### src/rtl/snn_train_scheduler.sv
// Training/inference sequencer for the 25-in/10-out spiking classifier.
// Optional macro SNN_SCHED_SHUFFLE_EN rotates the training order per epoch via a 4-bit LFSR.
module snn_spike_ctr #(
  parameter int CNT_W = 8
) (
  input  logic             clk,
  input  logic             rst_n,
  input  logic             clr,
  input  logic             inc,
  output logic [CNT_W-1:0] cnt
);
  always_ff @(posedge clk or negedge rst_n) begin
    if (!rst_n)                    cnt <= '0;
    else if (clr)                  cnt <= '0;
    else if (inc && (cnt != '1))   cnt <= cnt + 1'b1;
  end
endmodule

module snn_train_scheduler #(
  parameter int         NUM_PATTERNS   = 10,
  parameter int         PRESENT_CYCLES = 200,
  parameter int         REST_CYCLES    = 50,
  parameter int         EPOCHS         = 20,
  parameter int         CNT_W          = 8,
  parameter logic [3:0] BLANK_CODE     = 4'hF
) (
  input  logic             clk,
  input  logic             rst_n,
  input  logic             start,
  input  logic [9:0]       spike,
  output logic [3:0]       in_cnt,
  output logic             learn,
  output logic             busy,
  output logic             result_valid,
  output logic [3:0]       result_pattern,
  output logic [3:0]       result_neuron,
  output logic [CNT_W-1:0] result_count,
  output logic             done
);
  localparam int NUM_NEURONS = 10;
  localparam int LEN_A   = (PRESENT_CYCLES > REST_CYCLES) ? PRESENT_CYCLES : REST_CYCLES;
  localparam int MAX_LEN = (LEN_A > NUM_NEURONS) ? LEN_A : NUM_NEURONS;
  localparam int CYC_W   = $clog2(MAX_LEN);
  localparam int EP_W    = (EPOCHS > 1) ? $clog2(EPOCHS) : 1;

  typedef enum logic [2:0] {IDLE, T_PRES, T_REST, I_PRES, EVAL, REPORT, I_REST} state_t;

  typedef struct packed {
    logic [3:0]       pattern;
    logic [3:0]       neuron;
    logic [CNT_W-1:0] count;
  } result_t;

  state_t     state, state_d;
  logic [CYC_W-1:0] cyc, cyc_d;
  logic [3:0] pat, pat_d, train_idx;
  logic [EP_W-1:0] epoch, ep_d;
  logic       done_d, learn_d;
  logic [3:0] in_cnt_d;
  logic       last_pres, last_rest, last_eval, last_pat, last_ep;

  logic [NUM_NEURONS-1:0][CNT_W-1:0] cnt;
  logic       ctr_clr, ctr_en;
  logic [3:0] scan, best_idx, nb_idx;
  logic [CNT_W-1:0] best_cnt, nb_cnt, cur_cnt;
  result_t    res_q;

  assign last_pres = (cyc == CYC_W'(PRESENT_CYCLES - 1));
  assign last_rest = (cyc == CYC_W'(REST_CYCLES - 1));
  assign last_eval = (cyc == CYC_W'(NUM_NEURONS - 1));
  assign last_pat  = (pat == 4'(NUM_PATTERNS - 1));
  assign last_ep   = (epoch == EP_W'(EPOCHS - 1));

  always_comb begin
    state_d = state;
    cyc_d   = cyc + 1'b1;
    pat_d   = pat;
    ep_d    = epoch;
    done_d  = 1'b0;
    case (state)
      IDLE: begin
        cyc_d = '0;
        if (start) begin
          pat_d   = '0;
          ep_d    = '0;
          state_d = (EPOCHS == 0) ? I_PRES : T_PRES;
        end
      end
      T_PRES: if (last_pres) begin state_d = T_REST; cyc_d = '0; end
      T_REST: begin
        if (last_rest) begin
          cyc_d   = '0;
          state_d = T_PRES;
          if (last_pat) begin
            pat_d = '0;
            if (last_ep) begin
              state_d = I_PRES;
              ep_d    = '0;
            end else begin
              ep_d = epoch + 1'b1;
            end
          end else begin
            pat_d = pat + 1'b1;
          end
        end
      end
      I_PRES: if (last_pres) begin state_d = EVAL; cyc_d = '0; end
      EVAL:   if (last_eval) begin state_d = REPORT; cyc_d = '0; end
      REPORT: begin state_d = I_REST; cyc_d = '0; end
      I_REST: begin
        if (last_rest) begin
          cyc_d = '0;
          if (last_pat) begin
            state_d = IDLE;
            pat_d   = '0;
            done_d  = 1'b1;
          end else begin
            state_d = I_PRES;
            pat_d   = pat + 1'b1;
          end
        end
      end
      default: state_d = IDLE;
    endcase
  end

`ifdef SNN_SCHED_SHUFFLE_EN
  // Rotation offset steps at each epoch boundary, so the next epoch's first index already uses it.
  logic [3:0] lfsr, lfsr_d;
  logic [4:0] rot_sum;
  always_comb begin
    lfsr_d = lfsr;
    if (state == T_REST && last_rest && last_pat) lfsr_d = {lfsr[2:0], lfsr[3] ^ lfsr[2]};
  end
  always_ff @(posedge clk or negedge rst_n) begin
    if (!rst_n) lfsr <= 4'b1001;
    else        lfsr <= lfsr_d;
  end
  assign rot_sum   = {1'b0, pat_d} + {1'b0, lfsr_d};
  assign train_idx = 4'(rot_sum % 5'(NUM_PATTERNS));
`else
  assign train_idx = pat_d;
`endif

  always_comb begin
    in_cnt_d = BLANK_CODE;
    learn_d  = 1'b0;
    if (state_d == T_PRES) begin
      in_cnt_d = train_idx;
      learn_d  = 1'b1;
    end else if (state_d == I_PRES) begin
      in_cnt_d = pat_d;
    end
  end

  assign ctr_clr = (state_d == I_PRES) && (state != I_PRES);
  assign ctr_en  = (state == I_PRES);

  for (genvar n = 0; n < NUM_NEURONS; n++) begin : g_ctr
    snn_spike_ctr #(.CNT_W(CNT_W)) u_ctr (
      .clk  (clk),
      .rst_n(rst_n),
      .clr  (ctr_clr),
      .inc  (ctr_en & spike[n]),
      .cnt  (cnt[n])
    );
  end

  // Strictly-greater compare keeps the lowest index on ties; a zero best stays at 4'hF.
  assign scan    = cyc[3:0];
  assign cur_cnt = (scan < 4'(NUM_NEURONS)) ? cnt[scan] : '0;
  assign nb_idx  = (cur_cnt > best_cnt) ? scan : best_idx;
  assign nb_cnt  = (cur_cnt > best_cnt) ? cur_cnt : best_cnt;

  always_ff @(posedge clk or negedge rst_n) begin
    if (!rst_n) begin
      state        <= IDLE;
      cyc          <= '0;
      pat          <= '0;
      epoch        <= '0;
      in_cnt       <= BLANK_CODE;
      learn        <= 1'b0;
      busy         <= 1'b0;
      done         <= 1'b0;
      best_idx     <= 4'hF;
      best_cnt     <= '0;
      result_valid <= 1'b0;
      res_q        <= '{pattern: 4'h0, neuron: 4'hF, count: '0};
    end else begin
      state        <= state_d;
      cyc          <= cyc_d;
      pat          <= pat_d;
      epoch        <= ep_d;
      in_cnt       <= in_cnt_d;
      learn        <= learn_d;
      busy         <= (state_d != IDLE);
      done         <= done_d;
      result_valid <= 1'b0;
      if (state == I_PRES) begin
        best_idx <= 4'hF;
        best_cnt <= '0;
      end else if (state == EVAL) begin
        best_idx <= nb_idx;
        best_cnt <= nb_cnt;
      end
      if (state == EVAL && last_eval) begin
        result_valid <= 1'b1;
        res_q        <= '{pattern: pat, neuron: nb_idx, count: nb_cnt};
      end
    end
  end

  assign result_pattern = res_q.pattern;
  assign result_neuron  = res_q.neuron;
  assign result_count   = res_q.count;
endmodule

### config.mk
export PLATFORM = ihp-sg13g2
export DESIGN_NAME = snn_train_scheduler
export DESIGN_NICKNAME = d
export VERILOG_FILES = /design/src/rtl/snn_train_scheduler.sv
export SDC_FILE = /design/constraint.sdc
export NUM_CORES = 1
export LEC_CHECK = 0
export BUFFER_PORTS_ARGS = -buffer_cell sg13g2_buf_2
export CAP_MARGIN = 15
export CORE_MARGIN = 20
export CORE_UTILIZATION = 60
export CTS_CLUSTER_DIAMETER = 150
export DETAILED_ROUTE_END_ITERATION = 7
export PLACE_DENSITY = 0.79
export SYNTH_ARGS = -nofsm -noshare
export SYNTH_HDL_FRONTEND = slang
export SYNTH_SLANG_ARGS = --single-unit
### constraint.sdc
create_clock -name clk -period 2.5 [get_ports clk]
set_input_delay 0.75 -clock clk [delete_from_list [all_inputs] [get_ports clk]]
set_output_delay 0.75 -clock clk [all_outputs]
set_load 0.05 [all_outputs]
==> load_flow_metrics.sql, run 1 <==
INSERT INTO impl_metrics (metric_group, metric, value, unit) VALUES
('floorplan', 'initial_utilization', '61.83', '%'),
('global_routing', 'gr-usage-all-layers', '9.467', '%'),
('floorplan', 'row_count', '39', ''),
('timing', 'fmax', '421.6', 'MHz'),
('logic_synthesis', 'synthesis.area_per_instance', '16.80', 'um2'),
('final_layout', 'diode_count', '0', ''),
('setup_path', 'rr_worst_depth', '12', ''),
('routing', 'remaining_drc_errors', '0', ''),
('global_routing', 'grt_start_max_net_pins', '17', ''),
('setup_path', 'type_of_element_capturing_the_critical_path', 'flop', ''),
('power_and_ir_drop', 'p_clk_share', '39.7', '%'),
('setup_path', 'critPathKind', 'reg2reg', ''),
('timing', 'hold-worst-slack', '0.2819', 'ns'),
('floorplan', 'io_pins', '37', ''),
('power_and_ir_drop', 'netSwitchingPower', '1374', 'uW'),
('logic_synthesis', 'synth_area', '13740', 'um2'),
('logic_synthesis', 'synthMostInstantiatedCell', 'sg13g2_dfrbpq_1', ''),
('place', 'gp_congestion', '0.4976', ''),
('status', 'failing_checks', 'max-fanout violations', ''),
('min_path', 'min_path_type', 'reg2reg', ''),
('timing', 'setup_violations', '0', ''),
('logic_synthesis', 'synth.yosys.seq_area_share', '48.50', '%'),
('clock_tree', 'cts_h_tree_depth', '5', ''),
('final_layout', 'layout-drive-gt1-share', '11.12', '%'),
('timing', 'actual_slew_at_the_worst_max_slew_pin', '0.3291', 'ns'),
('place', 'placed_instance_area', '14050', 'um2'),
('clock_tree', 'clk_transition_reported_paths', '0.03', 'ns'),
('status', 'run_status', 'finished with violations', ''),
('power_and_ir_drop', 'internal_power', '5397', 'uW'),
('floorplan', 'die_w', '191.3', 'um'),
('power_and_ir_drop', 'power_share_of_the_sequential_group', '45.1', '%'),
('place', 'io_buffer_count', '36', ''),
('min_path', 'hold-path-cell-count', '2', ''),
('final_layout', 'nets_finish', '942', ''),
('global_routing', 'antenna_found_initial', '0', ''),
('power_and_ir_drop', 'power_switching_share', '20.29', '%'),
('global_routing', 'grt_remaining_overflow', '0', ''),
('timing', 'drv_fanout', '1', ''),
('clock_tree', 'hold_buffers', '0', ''),
('final_layout', 'area_growth', '13.64', '%'),
('power_and_ir_drop', 'power_leakage', '0.5225', 'uW'),
('routing', 'detail_route.vias_per_cell', '6.687', ''),
('routing', 'drt_iter0_markers', '442', ''),
('final_layout', 'final_cell_area', '15610', 'um2'),
('clock_tree', 'clock_sink_count', '136', ''),
('floorplan', 'tap_cells', '0', ''),
('global_routing', 'number_of_global_route_vias_before_repair', '6076', ''),
('place', 'place_inst', '877', ''),
('timing', 'setup_repair_after_global_routing_missed_its_margin', 'false', ''),
('timing', 'fin_crit', '2.372', 'ns'),
('routing', 'vias', '6252', ''),
('logic_synthesis', 'syn_nets', '831', ''),
('floorplan', 'coreArea', '22220', 'um2'),
('logic_synthesis', 'synth_common_cells', '136 x sg13g2_dfrbpq_1, 135 x sg13g2_nor2_1, 55 x sg13g2_nand3_1', ''),
('final_layout', 'fin_cells', '935', ''),
('clock_tree', 'ctsLongestPathBuffers', '3', ''),
('power_and_ir_drop', 'vdd_ir_drop_max', '6.630', 'mV'),
('logic_synthesis', 'ys_top_cells_by_area', 'sg13g2_dfrbpq_1 48%, sg13g2_nor2_1 7.1%, sg13g2_mux2_1 4.9%', ''),
('timing', 'slew_margin_rel', '86.87', '%'),
('timing', 'maxSlewViolCount', '0', ''),
('floorplan', 'die-area', '36600', 'um2'),
('power_and_ir_drop', 'pwr-share-comb', '15.2', '%'),
('logic_synthesis', 'synthFlopType', 'sg13g2_dfrbpq_1', ''),
('logic_synthesis', 'netlist.top_cell.by_area', 'sg13g2_dfrbpq_1', ''),
('logic_synthesis', 'distinct_cell_type_count_after_synthesis', '34', ''),
('power_and_ir_drop', 'powerDensity', '433.7', 'nW/um2'),
('routing', 'dr.pass1.iters', '4', ''),
('clock_tree', 'clock_tree_from_tritoncts', 'done', ''),
('routing', 'totalWireLength', '25.32', 'mm'),
('clock_tree', 'ctsRootBufferMaster', 'sg13g2_buf_8', ''),
('setup_path', 'crit_arrival', '2.60', 'ns');
-- registers in the layout (all words and copies together), names as in the netlist, 3 cells and up --
register,cells
best_idx,4
best_cnt,8
in_cnt,4
result_neuron,4
pat,4
g_ctr.u_ctr.cnt,80
result_pattern,4
result_count,8
state,3
cyc,8
epoch,5
-- area by class of cell --
cell class / count / area [um2]
multi-input combinational: 584 / 6222
fill: 962 / 6606
clock buffer: 49 / 1504
timing repair buffer: 116 / 948.9
clock inverter: 8 / 43.55
sequential: 136 / 6664
inverter: 42 / 230.4
-- repair_timing --
action	CTS	global route
endpoints found under the setup margin	0	14
gates resized for setup	0	7
setup buffers	0	1
-- final timing paths --
kind                                          to             from  slack (ns)
setup / recovery                     best_cnt[4]           cyc[0]        0.13
hold / removal                   result_count[5]  result_count[5]        0.28
setup reg to reg                     best_cnt[4]           cyc[0]        0.13
hold reg to reg                  result_count[5]  result_count[5]        0.28
max in group asynchronous  g_ctr[7].u_ctr.cnt[7]            rst_n        1.17
min in group asynchronous  g_ctr[3].u_ctr.cnt[6]            rst_n        0.64
-- layer usage --
metal   global-route usage, %  vias up  wire length (um)  share of wire (%)
Metal1                      -     3119                 -                  -
Metal2                  25.53     2905             13590                 54
Metal3                  13.58      226             10240                 40
Metal4                 0.1972        2              1451                5.7
Metal5                      0        -                38               0.15
-- through the flow --
step / worst slack [ns] / util, % / power [uW]
2_1_floorplan: 0.5807 / - / 3962
3_3_place_gp: 0.2986 / 63.21 / 4006
3_5_place_dp: 0.05097 / 63.21 / 4060
4_1_cts: 0.08567 / 70.18 / 6757
5_1_grt: 0.01010 / 70.27 / 6975
6_report: 0.1278 / 70.27 / 6771
-- power groups by stage --
stage / Sequential, uW / Clock, uW / Combinational, uW
finish: 3050 / 2690 / 1030
detailed placement: 3070 / 0 / 987
CTS: 3050 / 2710 / 995
floorplan: 3050 / 0 / 915
global placement: 3070 / 0 / 936
global route: 3060 / 2820 / 1100
-- cell usage in the layout, fill, tap and decap left out, types with 10 or more instances in the layout --
master	count
sg13g2_nand2b_1	11
sg13g2_nand3_1	55
sg13g2_buf_1	68
sg13g2_and3_1	27
sg13g2_nor2b_1	29
sg13g2_buf_2	46
sg13g2_nand2_1	44
sg13g2_inv_1	49
sg13g2_and2_1	13
sg13g2_mux2_1	37
sg13g2_a22oi_1	10
sg13g2_buf_16	16
sg13g2_a221oi_1	16
sg13g2_o21ai_1	37
sg13g2_xnor2_1	29
sg13g2_xor2_1	42
sg13g2_buf_8	34
sg13g2_nor2_1	135
sg13g2_a21oi_1	43
sg13g2_nor3_1	17
sg13g2_dfrbpq_1	135
-- cells by family after synthesis --
| group | after synthesis | synth area share, % |
|---|---|---|
| buffers and inverters | 98 | 6.220 |
| and+or+nand+nor | 358 | 22.54 |
| DFF | 136 | 48.50 |
| AOI/OAI and AO/OA | 110 | 8.133 |
| xor gates and xnor gates | 71 | 7.502 |
| muxes | 45 | 7.105 |
-- critical path, cell delays in order (launching register included) --
cell             delay (ns)
sg13g2_dfrbpq_1        0.19
sg13g2_buf_1           0.19
sg13g2_buf_2           0.17
sg13g2_buf_1           0.13
sg13g2_mux2_1          0.20
sg13g2_a221oi_1        0.16
sg13g2_a21o_1          0.17
sg13g2_xnor2_1         0.10
sg13g2_nor4_1          0.26
sg13g2_a221oi_1        0.19
sg13g2_and2_1          0.17
sg13g2_buf_1           0.14
sg13g2_a221oi_1        0.18
(Power assumes the default switching activity.)
==> run 2: changes to the inputs <==
--- a/config.mk
+++ b/config.mk
@@ -7,6 +7,7 @@
 export LEC_CHECK = 0
 export BUFFER_PORTS_ARGS = -buffer_cell sg13g2_buf_2
 export CAP_MARGIN = 15
+export CORE_ASPECT_RATIO = 1.1
 export CORE_MARGIN = 20
 export CORE_UTILIZATION = 60
 export CTS_CLUSTER_DIAMETER = 150
==> load_flow_metrics.sql, run 2 (synthesis results as in run 1) <==
INSERT INTO impl_metrics (metric_group, metric, value, unit) VALUES
('power_and_ir_drop', 'internal_power', '5416', 'uW'),
('routing', 'drt_iter0_markers', '340', ''),
('setup_path', 'rr_worst_depth', '13', ''),
('routing', 'wl_per_cell', '26.31', 'um'),
('setup_path', 'cp-start-kind', 'flop', ''),
('routing', 'totalWireLength', '24.65', 'mm'),
('final_layout', 'largest_register_ff_count', '80', ''),
('final_layout', 'layout-drive-gt1-share', '10.78', '%'),
('timing', 'slew_margin_rel', '89.61', '%'),
('clock_tree', 'clk_transition_reported_paths', '0.03', 'ns'),
('clock_tree', 'hold_buffers', '0', ''),
('clock_tree', 'ctsRootBufferMaster', 'sg13g2_buf_8', ''),
('clock_tree', 'cts-buffers-inserted', '49', ''),
('routing', 'antenna_nets_post_route', '0', ''),
('routing', 'dr.pass1.iters', '5', ''),
('floorplan', 'initial_utilization', '61.56', '%'),
('floorplan', 'coreArea', '22320', 'um2'),
('floorplan', 'tap_cells', '0', ''),
('power_and_ir_drop', 'power_switching_share', '20.02', '%'),
('global_routing', 'gr-usage-all-layers', '9.251', '%'),
('global_routing', 'first_pass_grt_wire_length', '39.57', 'mm'),
('clock_tree', 'clock_sink_count', '136', ''),
('timing', 'finalClockSkew', '0.007516', 'ns'),
('final_layout', 'fin_cells', '937', ''),
('routing', 'remaining_drc_errors', '0', ''),
('timing', 'report.final.hold_viol_count', '0', ''),
('status', 'failing_checks', 'max-fanout violations', ''),
('setup_path', 'crit_required', '2.71', 'ns'),
('final_layout', 'nets_finish', '944', ''),
('timing', 'setup-tns-final', '0', 'ns'),
('floorplan', 'row_count', '41', ''),
('timing', 'setup_violations', '0', ''),
('final_layout', 'leading_cell_type_in_the_layout_fill_and_taps_excluded', 'sg13g2_dfrbpq_1', ''),
('timing', 'maxSlewViolCount', '0', ''),
('setup_path', 'timing.reg2reg.setup_slack', '0.14', 'ns'),
('setup_path', 'critPathKind', 'reg2reg', ''),
('power_and_ir_drop', 'pwr-share-comb', '15.3', '%'),
('final_layout', 'area_growth', '14.12', '%'),
('final_layout', 'final_core_util', '70.25', '%'),
('clock_tree', 'worst_skew_late_latency', '0.37', 'ns'),
('floorplan', 'die_w', '184.3', 'um'),
('setup_path', 'crit_arrival', '2.57', 'ns'),
('place', 'gp_congestion', '0.4844', ''),
('floorplan', 'io_pins', '37', ''),
('final_layout', 'largest-register', 'g_ctr.u_ctr.cnt', ''),
('clock_tree', 'cts_h_tree_depth', '5', ''),
('run', 'max_cap_viol_count', '0', ''),
('timing', 'drv_fanout', '1', ''),
('min_path', 'timing.hold.worst_endpoint', 'result_count[5]', ''),
('global_routing', 'grt_remaining_overflow', '0', ''),
('floorplan', 'die-area', '36620', 'um2'),
('timing', 'actual_slew_at_the_worst_max_slew_pin', '0.2604', 'ns'),
('routing', 'detail_route.vias_per_cell', '6.491', ''),
('power_and_ir_drop', 'netSwitchingPower', '1356', 'uW'),
('timing', 'fmax', '423.2', 'MHz'),
('final_layout', 'final_cell_area', '15680', 'um2'),
('setup_path', 'type_of_element_capturing_the_critical_path', 'flop', ''),
('status', 'run_status', 'finished with violations', ''),
('power_and_ir_drop', 'powerDensity', '432.0', 'nW/um2'),
('min_path', 'min_path_type', 'reg2reg', ''),
('setup_path', 'crit-reg2reg-capture', 'best_cnt[5]', ''),
('power_and_ir_drop', 'power_leakage', '0.5229', 'uW'),
('setup_path', 'regToRegStartpoint', 'cyc[0]', ''),
('global_routing', 'grt_start_max_net_pins', '17', ''),
('place', 'io_buffer_count', '36', ''),
('global_routing', 'number_of_global_route_vias_before_repair', '6098', ''),
('place', 'place_inst', '878', ''),
('place', 'hpwl', '18.56', 'mm'),
('place', 'placed_instance_area', '14090', 'um2'),
('final_layout', 'highest_count_cells_in_the_layout_ignoring_fill_and_taps', '136 x sg13g2_dfrbpq_1, 135 x sg13g2_nor2_1, 74 x sg13g2_buf_1', ''),
('global_routing', 'antenna_found_initial', '0', ''),
('min_path', 'hold_path_startpoint', 'result_count[5]', ''),
('min_path', 'hold-path-cell-count', '2', ''),
('power_and_ir_drop', 'vdd_ir_drop_max', '10.02', 'mV'),
('setup_path', 'maximum_fanout_along_the_worst_path', '6', ''),
('clock_tree', 'ctsLongestPathBuffers', '3', ''),
('final_layout', 'diode_count', '0', ''),
('power_and_ir_drop', 'design_power_total', '6773', 'uW'),
('floorplan', 'chip_height', '198.7', 'um'),
('clock_tree', 'clock_tree_from_tritoncts', 'done', ''),
('timing', 'final_cycle_share', '94.51', '%'),
('routing', 'vias', '6082', ''),
('power_and_ir_drop', 'p_clk_share', '39.6', '%'),
('timing', 'fin_crit', '2.363', 'ns'),
('power_and_ir_drop', 'power_share_of_the_sequential_group', '45.1', '%');
==> run 2: stage by stage <==
stage	worst slack (ns)	hold WS (ns)
after floorplan	0.5807	0.2712
after detailed placement	0.09798	0.2886
after global routing	-0.02183	0.3025
final	0.1372	0.2923
after global placement	0.2414	0.2733
after CTS	0.08636	0.2984
==> run 2: what timing repair did <==
| action | CTS | global route |
|---|---|---|
| gates resized for setup | 0 | 2 |
| setup endpoints to repair | 0 | 44 |
| setup buffers | 0 | 2 |
==> run 2: cell type report <==
class / count / area (um2)
flip-flops and latches: 136 / 6662
fillers: 976 / 6639
multi-input cells: 584 / 6243
clock buffers: 49 / 1504
repair buffers: 118 / 994.3
inverters: 42 / 230.4
clock inverters: 8 / 43.55
==> run 2: layer usage <==
layer / track usage [%] / vias to the layer above / wire, um / share of wire (%)
Metal5: 0 / - / 22 / 0.089
Metal3: 13.02 / 202 / 9736 / 39
Metal2: 24.81 / 2754 / 13540 / 55
Metal4: 0.6432 / 2 / 1357 / 5.5
Metal1: - / 3124 / - / -
==> run 2: how the worst max path moves through the flow <==
stage | startpoint | endpoint | slack (ns) | cells past startpoint
2_1_floorplan | cyc[0] | best_cnt[1] | 0.58 | 14
3_3_place_gp | cyc[0] | g_ctr[0].u_ctr.cnt[6] | 0.24 | 12
3_5_place_dp | cyc[0] | best_cnt[5] | 0.1 | 12
4_1_cts | cyc[0] | g_ctr[0].u_ctr.cnt[6] | 0.09 | 12
5_1_grt | cyc[0] | best_cnt[1] | -0.02 | 13
6_report | cyc[0] | best_cnt[5] | 0.14 | 13
==> run 2: critical path, stage by stage, from the launching register on <==
cell and delay (ns):
sg13g2_dfrbpq_1 0.27, sg13g2_buf_1 0.23, sg13g2_mux2_1 0.23, sg13g2_mux4_1 0.20, sg13g2_a22oi_1 0.15, sg13g2_buf_1 0.15
sg13g2_a21oi_1 0.09, sg13g2_o21ai_1 0.11, sg13g2_a21o_1 0.13, sg13g2_a221oi_1 0.07, sg13g2_buf_2 0.12, sg13g2_and2_1 0.14
sg13g2_buf_1 0.14, sg13g2_a221oi_1 0.18
==> run 2: power by group through the flow <==
stage                     Clock, uW  Combinational [uW]  Sequential, uW
after floorplan                   0                 915            3050
after global placement            0                 956            3070
after detailed placement          0                 989            3070
after CTS                      2700                 995            3050
after global routing           2810                1120            3050
final                          2680                1040            3050
==> run 3: changes to the inputs <==
--- a/config.mk
+++ b/config.mk
@@ -12,7 +12,8 @@
 export CORE_UTILIZATION = 60
 export CTS_CLUSTER_DIAMETER = 150
 export DETAILED_ROUTE_END_ITERATION = 7
-export PLACE_DENSITY = 0.79
+export PLACE_DENSITY = 0.78
 export SYNTH_ARGS = -nofsm -noshare
 export SYNTH_HDL_FRONTEND = slang
+export SYNTH_HIERARCHICAL = 1
 export SYNTH_SLANG_ARGS = --single-unit
==> load_flow_metrics.sql, run 3 <==
INSERT INTO impl_metrics (metric_group, metric, value, unit) VALUES
('timing', 'finalClockSkew', '0.008862', 'ns'),
('logic_synthesis', 'distinct_cell_type_count_after_synthesis', '35', ''),
('final_layout', 'highest_count_cells_in_the_layout_ignoring_fill_and_taps', '137 x sg13g2_nor2_1, 136 x sg13g2_dfrbpq_1, 79 x sg13g2_nand2_1', ''),
('routing', 'totalWireLength', '26.03', 'mm'),
('global_routing', 'grt_start_max_net_pins', '17', ''),
('clock_tree', 'hold_buffers', '0', ''),
('global_routing', 'first_pass_grt_wire_length', '41.29', 'mm'),
('final_layout', 'largest_register_ff_count', '80', ''),
('logic_synthesis', 'synthMostInstantiatedCell', 'sg13g2_nor2_1', ''),
('global_routing', 'grt_remaining_overflow', '0', ''),
('floorplan', 'chip_height', '202.1', 'um'),
('floorplan', 'initial_utilization', '61.43', '%'),
('timing', 'actual_slew_at_the_worst_max_slew_pin', '0.3758', 'ns'),
('status', 'failing_checks', 'max-fanout violations', ''),
('power_and_ir_drop', 'vdd_ir_drop_max', '14.72', 'mV'),
('routing', 'dr.pass1.iters', '4', ''),
('power_and_ir_drop', 'power_leakage', '0.5330', 'uW'),
('final_layout', 'largest-register', 'g_ctr.u_ctr/cnt', ''),
('setup_path', 'critPathKind', 'reg2reg', ''),
('clock_tree', 'clk_transition_reported_paths', '0.02', 'ns'),
('timing', 'setup_violations', '0', ''),
('final_layout', 'final_core_util', '70.39', '%'),
('routing', 'metal4RoutedLength', '1.324', 'mm'),
('logic_synthesis', 'synth_common_cells', '137 x sg13g2_nor2_1, 136 x sg13g2_dfrbpq_1, 79 x sg13g2_nand2_1', ''),
('run', 'max_cap_viol_count', '0', ''),
('timing', 'setup_repair_after_global_routing_missed_its_margin', 'false', ''),
('setup_path', 'crit_arrival', '2.51', 'ns'),
('final_layout', 'fin_cells', '1033', ''),
('clock_tree', 'cts_h_tree_depth', '5', ''),
('routing', 'highest-signal-layer', 'Metal5', ''),
('final_layout', 'nets_finish', '1040', ''),
('final_layout', 'area_growth', '14.59', '%'),
('status', 'run_status', 'finished with violations', ''),
('global_routing', 'number_of_global_route_vias_before_repair', '6531', ''),
('place', 'io_buffer_count', '36', ''),
('global_routing', 'gr-usage-all-layers', '9.203', '%'),
('power_and_ir_drop', 'powerDensity', '406.2', 'nW/um2'),
('routing', 'wl_metal2', '13.74', 'mm'),
('routing', 'drt_iter0_markers', '361', ''),
('place', 'gp_congestion', '0.5083', ''),
('floorplan', 'die-area', '37850', 'um2'),
('timing', 'fmax', '437.4', 'MHz'),
('logic_synthesis', 'synth_top_area_share', '46.51', '%'),
('floorplan', 'die_w', '187.3', 'um'),
('final_layout', 'layout-drive-gt1-share', '11.62', '%'),
('logic_synthesis', 'netlist.top_cell.by_area', 'sg13g2_dfrbpq_1', ''),
('logic_synthesis', 'ys_top_cells_by_area', 'sg13g2_dfrbpq_1 47%, sg13g2_mux2_1 8.1%, sg13g2_nor2_1 6.9%', ''),
('clock_tree', 'clock_tree_from_tritoncts', 'done', ''),
('routing', 'remaining_drc_errors', '0', ''),
('routing', 'antenna_nets_post_route', '0', ''),
('place', 'place_inst', '976', ''),
('logic_synthesis', 'synthesis.area_per_instance', '16.06', 'um2'),
('floorplan', 'tap_cells', '0', ''),
('clock_tree', 'post-cts-setup-buffers', '0', ''),
('timing', 'setup-tns-final', '0', 'ns'),
('timing', 'maxSlewViolCount', '0', ''),
('clock_tree', 'cts-buffers-inserted', '49', ''),
('routing', 'detail_route.vias_per_cell', '6.649', ''),
('floorplan', 'row_count', '42', ''),
('logic_synthesis', 'synth_cells', '892', ''),
('timing', 'fin_crit', '2.286', 'ns'),
('setup_path', 'maximum_fanout_along_the_worst_path', '8', ''),
('final_layout', 'leading_cell_type_in_the_layout_fill_and_taps_excluded', 'sg13g2_nor2_1', ''),
('clock_tree', 'cts_resized', '0', ''),
('setup_path', 'timing.reg2reg.setup_slack', '0.21', 'ns'),
('clock_tree', 'ctsLongestPathBuffers', '3', ''),
('clock_tree', 'clock_sink_count', '136', ''),
('logic_synthesis', 'ys_ff_latch', '136', ''),
('logic_synthesis', 'synth.yosys.seq_area_share', '46.51', '%'),
('routing', 'detailed_routed_wire_length_on_metal3', '10.91', 'mm'),
('routing', 'wl_per_cell', '25.19', 'um'),
('global_routing', 'antenna_found_initial', '0', ''),
('timing', 'hold-worst-slack', '0.2828', 'ns'),
('routing', 'vias', '6868', ''),
('timing', 'drv_fanout', '1', ''),
('logic_synthesis', 'ys.warnings.count', '13', ''),
('logic_synthesis', 'syn_nets', '905', ''),
('timing', 'final_cycle_share', '91.44', '%'),
('floorplan', 'coreArea', '23320', 'um2'),
('logic_synthesis', 'synth_area', '14320', 'um2'),
('place', 'hpwl', '19.25', 'mm'),
('logic_synthesis', 'synthFlopType', 'sg13g2_dfrbpq_1', ''),
('clock_tree', 'ctsRootBufferMaster', 'sg13g2_buf_8', ''),
('final_layout', 'diode_count', '0', ''),
('min_path', 'min_path_type', 'reg2reg', ''),
('setup_path', 'cp-start-kind', 'flop', ''),
('floorplan', 'io_pins', '37', ''),
('setup_path', 'type_of_element_capturing_the_critical_path', 'flop', ''),
('clock_tree', 'worst_skew_late_latency', '0.37', 'ns'),
('timing', 'report.final.hold_viol_count', '0', ''),
('timing', 'slew_margin_rel', '85.01', '%'),
('setup_path', 'crit_required', '2.73', 'ns');
-- run 3: final cells by class --
class                      instances  area [um2]
multi-input combinational        676        7011
sequential                       136        6662
clock buffer                      49        1504
fill                            1081        6904
clock inverter                     8       43.55
timing repair buffer             115       927.2
inverter                          49       266.7
-- run 3: routing by layer --
layer / global-route usage (%) / vias to the layer above
Metal5: 0 / -
Metal4: 0.3397 / 8
Metal3: 13.84 / 215
Metal2: 23.82 / 3154
Metal1: - / 3491
-- run 3: final timing paths --
check | start | endpoint | depth (start not counted)
worst max-delay path | cyc[0] | result_count[2] | 13
worst min-delay path | result_neuron[0] | result_neuron[0] | 2
worst max register to register | cyc[0] | result_count[2] | 13
worst min register to register | result_neuron[0] | result_neuron[0] | 2
max in group asynchronous | rst_n | g_ctr[6].u_ctr/cnt[0] | 4
min in group asynchronous | rst_n | g_ctr[3].u_ctr/cnt[5] | 2
-- run 3: kinds of logic (layout without fill, tap and decap cells) --
| group | after synthesis | in the layout | synth area share (%) |
|---|---|---|---|
| buffers and inverters | 80 | 221 | 4.775 |
| AO/OA/AOI/OAI | 122 | 122 | 8.484 |
| flip-flops | 136 | 136 | 46.51 |
| XOR/XNOR | 20 | 20 | 2.027 |
| multiplexers | 70 | 70 | 9.703 |
| AND/OR/NAND/NOR | 464 | 464 | 28.50 |
-- run 3: critical path, stage by stage, from the launching register on --
cell and delay [ns]:
sg13g2_dfrbpq_1 0.26, sg13g2_buf_2 0.18, sg13g2_buf_1 0.12, sg13g2_mux2_1 0.18, sg13g2_nor2_1 0.10, sg13g2_nor4_1 0.09, sg13g2_o21ai_1 0.15, sg13g2_a21o_1 0.15
sg13g2_o21ai_1 0.05, sg13g2_a221oi_1 0.25, sg13g2_buf_1 0.20, sg13g2_buf_1 0.18, sg13g2_or3_1 0.13, sg13g2_nand4_1 0.10
-- run 3: through the flow --
stage	area (um2)	power, uW	setup slack, ns
2_1_floorplan	14360	3909	-0.06850
3_3_place_gp	14870	3957	0.3243
3_5_place_dp	14870	3978	0.2625
4_1_cts	16410	6672	0.2612
5_1_grt	16410	6880	0.02409
6_report	16410	6667	0.2140
-- run 3: power by group --
group / switching, uW / total, uW / internal, uW
Clock: 790 / 2690 / 1900
Combinational: 520 / 930 / 409
Sequential: 42.2 / 3040 / 3000
Total: 1350 / 6670 / 5310
